--- config.mk ---
export PLATFORM = ihp-sg13g2
export DESIGN_NAME = msft_dbg_apb_master
export DESIGN_NICKNAME = d
export VERILOG_FILES = /design/src/rtl/msft_dbg_apb_master.sv
export SDC_FILE = /design/constraint.sdc
export NUM_CORES = 1
export LEC_CHECK = 0
export CORE_MARGIN = 20
export CORE_UTILIZATION = 30
export DETAILED_ROUTE_END_ITERATION = 8
export DONT_BUFFER_PORTS = 1
export GPL_ROUTABILITY_DRIVEN = 0
export GPL_TIMING_DRIVEN = 0
export PLACE_DENSITY = 0.53
export SLEW_MARGIN = 20
export SYNTH_ARGS = -nofsm -noshare
export SYNTH_HDL_FRONTEND = slang
export SYNTH_SLANG_ARGS = --single-unit
--- constraint.sdc ---
create_clock -name clk_i -period 1.31 [get_ports clk_i]
set_clock_uncertainty 0.15 [all_clocks]
set_input_delay 0.131 -clock clk_i [delete_from_list [all_inputs] [get_ports clk_i]]
set_output_delay 0.131 -clock clk_i [all_outputs]
set_load 0.1 [all_outputs]
--- src/rtl/msft_dbg_apb_master.sv ---
// -----------------------------------------------------------------------------
// msft_dbg_apb_master
//
// Debug-side APB requester. Takes single-beat read/write commands from the
// debug transport on a valid/ready request channel, runs each one as a single
// APB SETUP/ACCESS transfer on the debug APB port, and returns read data and
// error status on a valid/ready response channel. Only one transfer is ever
// outstanding, and the request and response phases never overlap.
//
// Optional feature (compile-time macro MSFT_DBG_APB_TIMEOUT_EN):
//   When defined, an ACCESS phase that is still waiting after TIMEOUT_CYCLES
//   cycles is aborted and answered with rsp_err_o=1, rsp_timeout_o=1 and
//   rsp_rdata_o=0. When undefined, ACCESS waits for pready_dbg_i forever and
//   rsp_timeout_o is tied low.
//
// Ports:
//   clk_i, rst_i                 clock, synchronous active-high reset
//   req_valid_i / req_ready_o    command handshake
//   req_addr_i, req_wdata_i,
//   req_write_i, req_strb_i      command fields (sampled on acceptance)
//   rsp_valid_o / rsp_ready_i    response handshake
//   rsp_rdata_o, rsp_err_o,
//   rsp_timeout_o                response fields (stable while rsp_valid_o)
//   busy_o                       high whenever a command is in flight
//   psel_dbg_o .. pstrb_dbg_o    APB requester outputs
//   prdata_dbg_i, pready_dbg_i,
//   psuberr_dbg_i                APB completer inputs
// -----------------------------------------------------------------------------
module msft_dbg_apb_master #(
  parameter int APB_ADDR_WIDTH = 32,
  parameter int APB_DATA_WIDTH = 32,
  parameter int TIMEOUT_CYCLES = 1024
) (
  input  logic                        clk_i,
  input  logic                        rst_i,
  // request channel
  input  logic                        req_valid_i,
  output logic                        req_ready_o,
  input  logic [APB_ADDR_WIDTH-1:0]   req_addr_i,
  input  logic [APB_DATA_WIDTH-1:0]   req_wdata_i,
  input  logic                        req_write_i,
  input  logic [APB_DATA_WIDTH/8-1:0] req_strb_i,
  // response channel
  output logic                        rsp_valid_o,
  input  logic                        rsp_ready_i,
  output logic [APB_DATA_WIDTH-1:0]   rsp_rdata_o,
  output logic                        rsp_err_o,
  output logic                        rsp_timeout_o,
  output logic                        busy_o,
  // debug APB port
  output logic                        psel_dbg_o,
  output logic                        penable_dbg_o,
  output logic                        pwrite_dbg_o,
  output logic [APB_ADDR_WIDTH-1:0]   paddr_dbg_o,
  output logic [APB_DATA_WIDTH-1:0]   pwdata_dbg_o,
  output logic [APB_DATA_WIDTH/8-1:0] pstrb_dbg_o,
  input  logic [APB_DATA_WIDTH-1:0]   prdata_dbg_i,
  input  logic                        pready_dbg_i,
  input  logic                        psuberr_dbg_i
);

  localparam int STRB_WIDTH = APB_DATA_WIDTH / 8;

  typedef enum logic [1:0] {
    ST_IDLE   = 2'd0,
    ST_SETUP  = 2'd1,
    ST_ACCESS = 2'd2,
    ST_RESP   = 2'd3
  } state_t;

  state_t                      state_reg;
  logic                        req_ready_reg;
  logic                        busy_reg;
  logic                        psel_reg;
  logic                        penable_reg;
  logic                        pwrite_reg;
  logic [APB_ADDR_WIDTH-1:0]   paddr_reg;
  logic [APB_DATA_WIDTH-1:0]   pwdata_reg;
  logic [STRB_WIDTH-1:0]       pstrb_reg;
  logic                        rsp_valid_reg;
  logic [APB_DATA_WIDTH-1:0]   rsp_rdata_reg;
  logic                        rsp_err_reg;

`ifdef MSFT_DBG_APB_TIMEOUT_EN
  // Counter holds the number of ACCESS wait cycles already seen. The abort
  // fires in the ACCESS cycle whose wait would bring the count to
  // TIMEOUT_CYCLES, so exactly TIMEOUT_CYCLES ACCESS cycles are spent.
  localparam int CNT_WIDTH = $clog2(TIMEOUT_CYCLES + 1);
  localparam logic [CNT_WIDTH-1:0] CNT_LAST = CNT_WIDTH'(TIMEOUT_CYCLES - 1);
  localparam logic [CNT_WIDTH-1:0] CNT_MAX  = CNT_WIDTH'(TIMEOUT_CYCLES);

  logic [CNT_WIDTH-1:0] wait_cnt_reg;
  logic                 rsp_timeout_reg;

  assign rsp_timeout_o = rsp_timeout_reg;
`else
  // Keeps the timeout parameter referenced when the feature is compiled out.
  logic unused_timeout_cfg;
  assign unused_timeout_cfg = (TIMEOUT_CYCLES < 1);
  assign rsp_timeout_o      = 1'b0;
`endif

  always_ff @(posedge clk_i) begin
    if (rst_i) begin
      state_reg       <= ST_IDLE;
      req_ready_reg   <= 1'b1;
      busy_reg        <= 1'b0;
      psel_reg        <= 1'b0;
      penable_reg     <= 1'b0;
      pwrite_reg      <= 1'b0;
      paddr_reg       <= '0;
      pwdata_reg      <= '0;
      pstrb_reg       <= '0;
      rsp_valid_reg   <= 1'b0;
      rsp_rdata_reg   <= '0;
      rsp_err_reg     <= 1'b0;
`ifdef MSFT_DBG_APB_TIMEOUT_EN
      wait_cnt_reg    <= '0;
      rsp_timeout_reg <= 1'b0;
`endif
    end else begin
      case (state_reg)
        ST_IDLE: begin
          if (req_valid_i) begin
            // Reads carry no data and no strobes onto the bus.
            paddr_reg     <= req_addr_i;
            pwrite_reg    <= req_write_i;
            pwdata_reg    <= req_write_i ? req_wdata_i : '0;
            pstrb_reg     <= req_write_i ? req_strb_i : '0;
            psel_reg      <= 1'b1;
            penable_reg   <= 1'b0;
            req_ready_reg <= 1'b0;
            busy_reg      <= 1'b1;
            state_reg     <= ST_SETUP;
          end
        end

        ST_SETUP: begin
          penable_reg  <= 1'b1;
          state_reg    <= ST_ACCESS;
`ifdef MSFT_DBG_APB_TIMEOUT_EN
          wait_cnt_reg <= '0;
`endif
        end

        ST_ACCESS: begin
          // pready has priority over a timeout reached in the same cycle.
          if (pready_dbg_i) begin
            psel_reg        <= 1'b0;
            penable_reg     <= 1'b0;
            rsp_valid_reg   <= 1'b1;
            rsp_rdata_reg   <= pwrite_reg ? '0 : prdata_dbg_i;
            rsp_err_reg     <= psuberr_dbg_i;
`ifdef MSFT_DBG_APB_TIMEOUT_EN
            rsp_timeout_reg <= 1'b0;
`endif
            state_reg       <= ST_RESP;
          end
`ifdef MSFT_DBG_APB_TIMEOUT_EN
          else if (wait_cnt_reg >= CNT_LAST) begin
            psel_reg        <= 1'b0;
            penable_reg     <= 1'b0;
            rsp_valid_reg   <= 1'b1;
            rsp_rdata_reg   <= '0;
            rsp_err_reg     <= 1'b1;
            rsp_timeout_reg <= 1'b1;
            state_reg       <= ST_RESP;
          end else if (wait_cnt_reg != CNT_MAX) begin
            wait_cnt_reg    <= wait_cnt_reg + 1'b1;
          end
`endif
        end

        ST_RESP: begin
          // Request side stays closed through the handshake cycle itself.
          if (rsp_ready_i) begin
            rsp_valid_reg <= 1'b0;
            req_ready_reg <= 1'b1;
            busy_reg      <= 1'b0;
            state_reg     <= ST_IDLE;
          end
        end

        default: begin
          state_reg <= ST_IDLE;
        end
      endcase
    end
  end

  assign req_ready_o   = req_ready_reg;
  assign busy_o        = busy_reg;
  assign psel_dbg_o    = psel_reg;
  assign penable_dbg_o = penable_reg;
  assign pwrite_dbg_o  = pwrite_reg;
  assign paddr_dbg_o   = paddr_reg;
  assign pwdata_dbg_o  = pwdata_reg;
  assign pstrb_dbg_o   = pstrb_reg;
  assign rsp_valid_o   = rsp_valid_reg;
  assign rsp_rdata_o   = rsp_rdata_reg;
  assign rsp_err_o     = rsp_err_reg;

endmodule

Yosys cells after proc, flatten, opt, wreduce, memory -nomap -nowiden. Index checks and enable logic that the tools add are counted.

Shift-type cells: 0. Div/mod/pow operators: 0. Magnitude comparators: 0. Reductions and logical operators: 12. Bitwise logic cells: 0. Muxes and demuxes: 18. Equality and inequality tests: 6. Multiply operators: 0. $add $sub $neg: 0.

Operators with widths (count): $mux W32 (2); $reduce_and A3 Y1 (5); $pmux W1 S2 (4); $pmux W2 S4 (1); $mux W1 (6); $mux W2 (3); $ne A2 B2 Y1 const B (3); $reduce_bool A2 Y1 (3); $eq A2 B2 Y1 const B (2); $mux W4 (1); $reduce_and A2 Y1 (2); $pmux W1 S3 (1); $reduce_bool A3 Y1 (1); $eq A2 B1 Y1 const B (1); $logic_not A2 Y1 (1).

Output and inout port bits: 108. Memories: 0. Memory bits (writable): 0. Input port bits: 107. Bits in read-only memories: 0. Latch bits: 0. Logic and storage cells: 48. Flip-flop bits (word level): 109.

Depth between registers and ports, before layout. Gate-level depths: netlist (run 1).

Depth in word-level cells: 3. Mapped depth: 7. Mapped depth without buffers: 3.

Least setup slack after synthesis (run 1). No wires, ideal clock.

Path kind: reg-to-reg. Start point: register pwrite_reg (netlist: pwrite_dbg_o). End point: register rsp_rdata_reg[22] (netlist: rsp_rdata_o[22]). Cell stages (with the launch flop): 6. Buffers on the path: 2. Data arrival time: 930 ps. Slack: 104 ps. Cells stage by stage: dfrbpq_1 > buf_1 > buf_1 > nor2b_1 > nand2b_1 > a21oi_1.

Word-level cells in the longest chain between the ends: 1.

RTL lines: start, declared (RTL line 76) `logic pwrite_reg;`; start signal, assigned (RTL line 127) `pwrite_reg <= req_write_i;`; $mux W32 (RTL line 152) `rsp_rdata_reg <= pwrite_reg ? '0 : prdata_dbg_i;`; end signal, assigned (RTL line 152); end, declared (RTL line 81) `logic [APB_DATA_WIDTH-1:0] rsp_rdata_reg;`.

Every way passes these cells. A chain may end at the register's enable or synchronous reset.

Worst setup path after layout (run 1).
Start point: register pwrite_reg (netlist: pwrite_dbg_o). End point: register rsp_rdata_reg[19] (netlist: rsp_rdata_o[19]).

Same word-level chain as after synthesis.

==> run metrics, run 1 <==
Remaining DRCs 0; YS warnings 1; Placed Area 10,600 µm²; post-synthesis sequential area ratio 0.565; Area Growth Syn to Fin 43.0%; CP max stage cell dfrbpq_2; reg2reg start pwrite_dbg_o; Crit Path Category reg2reg; DP HPWL 22.3 mm; CP max FO 8; worst slew pin tran 503 ps; period utilisation layout 0.970; Synth Instances 538; Setup Viol. Count Final 0; Peak supply drop 0.0101 V; global-route wire length before repair 41.5 mm; Slew Viols, Final 0; PwrDens 678 nW/µm²; Critical Path Source Type flip-flop; Leakage 1180 nW; Yosys reg bits 109; Fin. Hold Viols 0; GRT Util Overall 0.0794; vias in the first global route 5,074; aggregate routed wire length 28.5 mm; Max Cap Viol 0; TritonCTS sink count 109; Top FF cell, synth dfrbpq_1; CP max stage delay 320 ps; WP data required 1330 ps; via/cell ratio 5.75; status finished, violations left; DR vias 4,780; Clock Tree Buf Depth 2; wire per inst 34.2 µm; Final TNS setup 0 ps; Critical Path Source pwrite_dbg_o; final setup margin 38.9 ps; Final ANT Viol Nets 0; DP Worst Slack -363 ps; CTS HTree Levels 4; fin nets 938; failing checks max-fanout violations; Die H 217 µm; buffers added on ports 0; Worst Hold Class in2reg; synth unique cells 24; number of DRC markers in iteration 0 227; Reg area 5340 µm²; clock slew at reported path FFs 30 ps; Buf+Inv Stages, Crit Path 3; grt ovf 0; die width 217 µm; CP Cell Sequence buf_8 > buf_1 > buf_1 > nor2b_1 > nand2b_1 > a21oi_1; clock latency on the worst-skew pair 300 ps; DRT Metal2 WL 14.8 mm; Highest Signal Layer Metal4; post-layout minimum cycle time 1270 ps; delay-heaviest family, CP buffers and inverters; Crit. End Element flip-flop; most frequent CP cell buf_1; initial antenna violation count 0; syn_area_per_cell 17.6 µm²; Initial Util 0.307; First-pass DRT Iterations 4; clock buffer count from CTS 17; multi-input logic area 3350 µm²; Post-Syn Area 9450 µm²; most frequent cells in the layout tiehi (109), dlygate4sd3_1 (109), dfrbpq_1 (107); hold path start rst_i; Relative slew margins 0.800; Metal3 wire len 13.3 mm; share of cells above drive strength 1 0.113; Tapcell Cnt 0; length of routed Metal4 wiring 385 µm; Cell Rows 46; Root Buffer buf_8; Worst EP arrival 1290 ps; floorplan core area 30,800 µm²; RSZ-0062 raised after global routing true; CTS tree done; Fillers 1,828; Total Die Area 47,300 µm²; ANT cells 0; largest net degree at the start of global routing 17; Fmax 787 MHz; post-route design area 13,500 µm²; IO Count 215; max-fanout violation count 1
-- where the power goes --
part / switching, mW / total, mW / internal (mW)
sequential: 0.659 / 5.38 / 4.73
clock: 0.977 / 2.81 / 1.84
combinational: 0.471 / 0.963 / 0.492
-- through the flow --
stage | utilization | power (mW) | hold WS (ps) | std cells
after floorplan | - | 5.85 | 90.3 | 646
after global placement | 0.332 | 6.03 | 93.7 | 646
after detailed placement | 0.345 | 6.11 | 101 | 701
after CTS | 0.431 | 9.22 | 32.7 | 831
after global routing | 0.439 | 9.45 | 43.0 | 832
final | 0.439 | 9.16 | 9.15 | 832
-- synthesized netlist by cell type, drive strengths merged, types with 2 or more instances --
| master | count | share of area |
|---|---|---|
| nand4 | 36 | 0.041 |
| nor2b | 35 | 0.034 |
| inv | 2 | 0.0013 |
| nand3 | 34 | 0.033 |
| buf | 62 | 0.082 |
| nand2b | 33 | 0.032 |
| dfrbpq | 109 | 0.57 |
| nor2 | 4 | 0.0031 |
| o21ai | 71 | 0.068 |
| nand2 | 37 | 0.028 |
| a21oi | 106 | 0.10 |
-- path summary, 6_finish.rpt --
| kind | end | slack [ps] | depth (start not counted) |
|---|---|---|---|
| hold / removal | rsp_rdata_o[0] | 9 | 3 |
| hold reg to reg | rsp_valid_o | 290 | 3 |
| setup / recovery | rsp_rdata_o[19] | 40 | 6 |
| setup reg to reg | rsp_rdata_o[19] | 40 | 6 |
-- what timing repair did --
item | in CTS | in global routing
endpoints found under the hold margin | 108 | 0
pin swaps | 1 | 8
gates resized for setup | 29 | 34
setup endpoints to repair | 82 | 78
setup buffers | 1 | 1
hold buffers | 109 | 0
-- worst reg2reg max path: cells and delay by family, from the launching register on --
kind	cells	stage delay, ps
buffers and inverters	3	380
flip-flops	1	320
AND/OR/NAND/NOR	2	210
AO/OA/AOI/OAI	1	80
-- cells by family after synthesis --
| kind of cell | count (synthesis) | synth area share |
|---|---|---|
| other | 2 | 0.00154 |
| buffers and inverters | 64 | 0.0837 |
| multiplexers | 1 | 0.00192 |
| AND/OR/NAND/NOR | 184 | 0.177 |
| flip-flops | 109 | 0.565 |
| AO/OA/AOI/OAI | 178 | 0.171 |
-- layer usage --
layer / vias up / track usage
Metal1: 2455 / -
Metal2: 2247 / 0.193
Metal3: 78 / 0.132
Metal4: 0 / 0
Metal5: - / 0
-- layout make-up --
type | instances | area share
Clock buffer | 17 | 0.0555
Clock inverter | 3 | 0.00121
Timing Repair Buffer | 166 | 0.179
Inverter | 2 | 0.000940
Sequential cell | 109 | 0.395
Multi-Input combinational cell | 363 | 0.248
Buffer | 62 | 0.0615
Tie cell | 110 | 0.0591
(Power assumes the default switching activity.)
==> inputs of run 2 (changes only) <==
- ABC_AREA: unset -> 1
- CORE_MARGIN: 20 -> 25
==> run 2 against run 1 <==
Compared with the run above: setup slack gained 33 ps; first-iteration DRC count decreased by 21%; power increased by 2.4%; flip-flop and latch count unchanged; fmax grew 2.6%; hold slack worse by 33 ps; the flow finishes with violations (negative hold slack, max-fanout violations); global-route usage down 1.3 points; via count decreased by 14%; area after synthesis down 6.6%; final area fell by 5.0%; critical endpoint is now rsp_rdata_o[18]; highest routed layer unchanged.
==> run metrics, run 2 <==
Tot Pwr 9.38 mW (+2.4%); # hold bufs at CTS 110 (+0.92%); post-layout minimum cycle time 1240 ps (-32.6 ps); Worst Hold Class in2reg; IO Count 215 (unchanged); Root Buffer buf_8; initial antenna violation count 0 (unchanged); Crit. End Element flip-flop; DR vias 4,112 (-14%); synth unique cells 23 (-4.2%); Remaining DRCs 0 (unchanged); First-pass DRT Iterations 4 (unchanged); Total Die Area 49,100 µm² (+3.7%); Crit Path Category reg2reg; clock slew at reported path FFs 30 ps (about the same); DP Worst Slack -327 ps (+36.6 ps); clock buffer count from CTS 17 (unchanged); Synth area leaders dfrbpq_1 (61%), o21ai_1 (6.9%), nand2_1 (6.5%), a21oi_2 (4.8%), a21oi_1 (4.4%); Synth Instances 486 (-9.7%); Post-Syn Area 8820 µm² (-6.6%); Fin. Hold Viols 2 (+2); Setup Viol. Count Final 0 (unchanged); largest net degree at the start of global routing 17 (unchanged); P_sw 2.26 mW (+7.1%); ANT cells 0 (unchanged); Area Growth Syn to Fin 45.5%; Yosys reg bits 109 (unchanged); layer carrying the most global-route usage Metal2; Tapcell Cnt 0 (unchanged); clock latency on the worst-skew pair 310 ps (about the same); TritonCTS sink count 109 (unchanged); Slew Viols, Final 0 (unchanged); Critical Path Source Type flip-flop; commonest non-fill, non-tap cell in the layout dlygate4sd3_1; vias in the first global route 4,218 (-17%); routing usage on Metal3 0.103 (-0.0283); area leader, netlist dfrbpq_1; post-synthesis sequential area ratio 0.605 (+0.0401); CTS HTree Levels 4 (unchanged); Sw Ratio 0.241 (+0.0107); via/cell ratio 5.37 (-6.6%); Final ANT Viol Nets 0 (unchanged); Initial Util 0.310 (+0.00363); PwrDens 730 nW/µm² (+7.8%); share of cells above drive strength 1 0.168 (+0.0554); GRT Util Overall 0.0662 (-0.0133); P_int 7.12 mW (+0.94%); aggregate routed wire length 24.7 mm (-13%); Fmax 807 MHz (+2.6%); floorplan core area 28,400 µm² (-7.7%); status finished, violations left; die width 221 µm (+1.8%); RSZ-0062 raised after global routing true; worst slew pin tran 486 ps (-16.9 ps); share of the synthesized area in the top cell type 0.605 (+0.0401); syn_area_per_cell 18.2 µm² (+3.4%); Seq pwr share 0.606 (+0.018); Die H 221 µm (+1.8%); wire per inst 32.2 µm (-5.9%); final setup margin 71.5 ps (+32.6 ps); failing checks negative hold slack, max-fanout violations; Leakage 1080 nW (-8.4%); Top FF cell, synth dfrbpq_1; Clk network pwr share 0.298 (-0.009); fin nets 872 (-7.0%); buffers added on ports 0 (unchanged); most frequent cells in the layout dlygate4sd3_1 (110), tiehi (109), dfrbpq_1 (106); Metal2 capacity usage during global routing 0.168 (-0.0243); Worst EP arrival 1250 ps (-40 ps); Cell Rows 44 (-4.3%); WP data required 1320 ps (about the same); grt ovf 0 (unchanged); DP HPWL 19.3 mm (-14%); period utilisation layout 0.945 (-0.0249); max-fanout violation count 1 (unchanged); top cells by count, synth dfrbpq_1 (109), nand2_1 (79), o21ai_1 (67), a21oi_1 (43), inv_1 (37); Peak supply drop 0.00593 V (-41%); Min Hold Slack -23.8 ps (-33.0 ps); Relative slew margins 0.806 (+0.00675); global-route wire length before repair 34.9 mm (-16%); number of DRC markers in iteration 0 179 (-21%); Metal4 usage 0 (unchanged); combinational share of power 0.096 (-0.009); count leader, synth dfrbpq_1; Max Cap Viol 0 (unchanged); Clock Tree Buf Depth 2 (unchanged); CTS tree done; CP max FO 8 (unchanged); YS warnings 1 (unchanged)
run 2: cell types whose count changed in the layout (fill, tap and decap cells not counted), sizes merged, moves of 2 or more:
cell	delta
nand2	+71
nand2b	-33
a21oi	-34
nor2b	-31
inv	+38
a21o	+2
buf	-38
nand4	-36
o21ai	-4
run 2: logic make-up (layout without fill, tap and decap cells):
kind of cell,Yosys count,count (layout),synth area share
AND/OR/NAND/NOR,155,155,0.149
AO/OA/AOI/OAI,141,141,0.164
flip-flops,109,109,0.605
buffers and inverters,79,251,0.0800
other,2,110,0.00165
run 2: worst paths after layout:
check / end / cells after the start / start / slack, ps
hold / removal: psel_dbg_o / 4 / req_valid_i / -20
hold reg to reg: penable_dbg_o / 3 / state_reg[0] / 270
setup reg to reg: rsp_rdata_o[18] / 9 / state_reg[0] / 70
setup / recovery: rsp_rdata_o[18] / 9 / state_reg[0] / 70
run 2: power groups by stage:
stage	combinational [mW]	clock (mW)	sequential [mW]
4_1_cts	0.808	2.88	5.69
3_5_place_dp	0.557	0	5.73
6_report	0.899	2.80	5.68
3_3_place_gp	0.500	0	5.72
5_1_grt	0.988	2.99	5.70
2_1_floorplan	0.407	0	5.65
run 2: worst max-delay path, stage by stage (launching register included):
cell,delay [ps]
dfrbpq_2,220
inv_2,50
nand3_1,80
buf_4,100
buf_8,80
nor2_2,90
inv_4,50
buf_4,80
buf_4,90
o21ai_1,100
run 2: repair_timing:
item	CTS	global route
gates resized for setup	26	34
pin swaps	1	8
setup buffers	0	7
endpoints found under the setup margin	94	86
endpoints found under the hold margin	108	2
run 2: final cells by class:
type	instances	area (µm²)
clock inverter	3	16.3
inverter	40	229
sequential	109	5350
clock buffer	17	749
multi-input combinational	296	2780
timing repair buffer	153	2430
buffer	38	490
fill	1642	15600
tie	110	798
run 2: stage by stage:
stage / setup TNS, ps / utilization / area, µm² / instances
after floorplan: 0 / - / 9610 / 594
after global placement: -1650 / 0.338 / 9610 / 594
after detailed placement: -17780 / 0.347 / 9870 / 630
after CTS: 0 / 0.441 / 12500 / 760
after global routing: -62.0 / 0.452 / 12800 / 766
final: 0 / 0.452 / 12800 / 766
run 2: metal layers:
| metal | wire [µm] | up-vias |
|---|---|---|
| Metal5 | 0 | - |
| Metal4 | 743 | 0 |
| Metal3 | 10700 | 96 |
| Metal2 | 13200 | 1887 |
| Metal1 | - | 2129 |
==> inputs of run 3 (changes only) <==
- clock period: 1.31 -> 1.33 ns (I/O delays scaled with it)
==> run 3 against run 2 <==
Compared with the run above: the run ends with max-fanout violations unresolved; clock-buffer cell count is the same; largest cell class unchanged; fmax shrank 0.28%; setup slack gained 17 ps; flip-flop and latch count is the same; power shrank 1.5%; first-iteration DRC count grew 6.7%; final cell count grew 0.13%; largest power group unchanged; critical endpoint is now rsp_rdata_o[5]; clock power is essentially flat; die area is the same; sequential power shrank 2%.
==> run metrics, run 3 (synthesis gave the netlist of run 2 again) <==
Critical Path Source Type flip-flop; aggregate routed wire length 24.7 mm (about the same); grt ovf 0 (unchanged); routing usage on Metal3 0.103 (unchanged); hold path start req_write_i; Worst Hold Class in2reg; TritonCTS sink count 109 (unchanged); buffers added on ports 0 (unchanged); Die H 221 µm (unchanged); Setup Viol. Count Final 0 (unchanged); Fmax 805 MHz (-0.28%); global-route wire length before repair 34.9 mm (about the same); status finished, violations left; clock slew at reported path FFs 30 ps (about the same); reg2reg start state_reg[0]; most frequent cells in the layout dlygate4sd3_1 (111), tiehi (109), dfrbpq_1 (106); via/cell ratio 5.35 (-0.37%); Remaining DRCs 0 (unchanged); Final ANT Viol Nets 0 (unchanged); number of DRC markers in iteration 0 191 (+6.7%); period utilisation layout 0.934 (-0.0116); DR vias 4,102 (-0.24%); commonest non-fill, non-tap cell in the layout dlygate4sd3_1; failing checks max-fanout violations; length of routed Metal4 wiring 519 µm (-30%); ANT cells 0 (unchanged); Initial Util 0.310 (unchanged); IO Count 215 (unchanged); max-fanout violation count 1 (unchanged); CTS HTree Levels 4 (unchanged); Worst EP arrival 1260 ps (about the same); fin nets 873 (+0.11%); final setup margin 88.1 ps (+16.6 ps); floorplan core area 28,400 µm² (unchanged); Reg2Reg Depth 9 (unchanged); DP HPWL 19.3 mm (unchanged); Root Buffer buf_8; Crit Path Category reg2reg; worst hold stages 5 (+1); Clock Tree Buf Depth 2 (unchanged); CP max FO 8 (unchanged); Tot Pwr 9.23 mW (-1.5%); Max Cap Viol 0 (unchanged); Peak supply drop 0.00586 V (-1.2%); Crit. End Element flip-flop; Slew Viols, Final 0 (unchanged); DRT Metal2 WL 13.5 mm (+1.8%); Tapcell Cnt 0 (unchanged); share of cells above drive strength 1 0.169 (+0.00108); PwrDens 721 nW/µm² (-1.3%); post-layout minimum cycle time 1240 ps (+3.42 ps); layer carrying the most global-route usage Metal2; RSZ-0062 raised after global routing true; worst slew pin tran 486 ps (+0.697 ps); Metal4 usage 0 (unchanged); clock buffer count from CTS 17 (unchanged); GRT Util Overall 0.0662 (about the same); Final TNS setup 0 ps (unchanged); delay-heaviest family, CP buffers and inverters; Metal3 wire len 10.7 mm (about the same); vias in the first global route 4,221 (+0.071%); Area Growth Syn to Fin 45.1%; Placed Area 9870 µm² (unchanged); CP max stage delay 210 ps (about the same); Leakage 1080 nW (about the same); Fin. Hold Viols 0 (-2); die width 221 µm (unchanged); worst reg2reg endpoint rsp_rdata_o[5]; initial antenna violation count 0 (unchanged); CTS tree done; Metal2 capacity usage during global routing 0.168 (about the same); CP max stage cell dfrbpq_2; Relative slew margins 0.806 (about the same); reg-to-reg setup timing slack 90 ps (+20 ps); DP Worst Slack -307 ps (+20.0 ps); wire per inst 32.2 µm (about the same); clock latency on the worst-skew pair 310 ps (about the same); Worst Hold Path EP pwrite_dbg_o; Total Die Area 49,100 µm² (unchanged); WP data required 1350 ps (+30 ps); Buf+Inv Stages, Crit Path 6 (unchanged); CP Cell Sequence inv_2 > nand3_1 > buf_4 > buf_4 > nor2_2 > inv_4 > buf_4 > buf_4 > o21ai_1; post-route design area 12,800 µm² (-0.24%); most frequent CP cell buf_4; largest net degree at the start of global routing 17 (unchanged); Cell Rows 44 (unchanged); First-pass DRT Iterations 4 (unchanged)
run 3: cell count changes in the layout (fill, tap and decap cells not counted):
cell / before / now
buf_16: 22 / 21
nor3_1: 1 / 2
a21oi_1: 42 / 41
buf_4: 7 / 10
nand2_2: 31 / 32
dlygate4sd3_1: 110 / 111
nand2_1: 77 / 76
nor3_2: 1 / 0
buf_8: 15 / 13
a21oi_2: 30 / 31
run 3: power by group:
group / total (mW) / internal [mW] / switching, mW
clock: 2.77 / 1.81 / 0.957
combinational: 0.875 / 0.463 / 0.412
sequential: 5.59 / 4.73 / 0.863
run 3: timing repair:
| action | 4_1_cts | 5_1_grt |
|---|---|---|
| hold endpoints to repair | 108 | 3 |
| setup endpoints to repair | 91 | 83 |
| gates resized for setup | 23 | 33 |
| pin swaps | 0 | 8 |
| setup buffers | 0 | 6 |
| hold buffers | 110 | 1 |
run 3: area by class of cell:
type | instances | area, µm²
timing repair buffer | 153 | 2350
clock buffer | 17 | 749
fill | 1641 | 15600
clock inverter | 3 | 16.3
multi-input combinational | 296 | 2790
sequential | 109 | 5350
tie | 110 | 798
buffer | 39 | 537
inverter | 40 | 229
run 3: routing by layer:
metal / vias up / part of all wire
Metal4: 0 / 0.021
Metal3: 85 / 0.43
Metal2: 1884 / 0.55
Metal1: 2133 / -
Metal5: - / 0
run 3: how the worst max path moves through the flow:
stage,cells past startpoint,slack [ps],start,to
finish,9,90,state_reg[0],rsp_rdata_o[5]
global route,6,-5,state_reg[1],penable_dbg_o
CTS,9,0.9,state_reg[0],rsp_rdata_o[24]
detailed placement,10,-310,state_reg[0],pwdata_dbg_o[10]
global placement,4,-50,pwrite_dbg_o,rsp_rdata_o[30]
floorplan,4,200,pwrite_dbg_o,rsp_rdata_o[10]
run 3: stage by stage:
step / hold WS (ps) / std cells / utilization
2_1_floorplan: 86.5 / 594 / -
3_3_place_gp: 88.5 / 594 / 0.338
3_5_place_dp: 89.9 / 630 / 0.347
4_1_cts: 12.8 / 760 / 0.440
5_1_grt: 3.39 / 767 / 0.451
6_report: 28.5 / 767 / 0.451
run 3: tightest hold or removal path, stage by stage:
cell	delay, ps
nor2b_2	70
buf_8	90
buf_16	70
a21oi_1	40
nor2_1	30
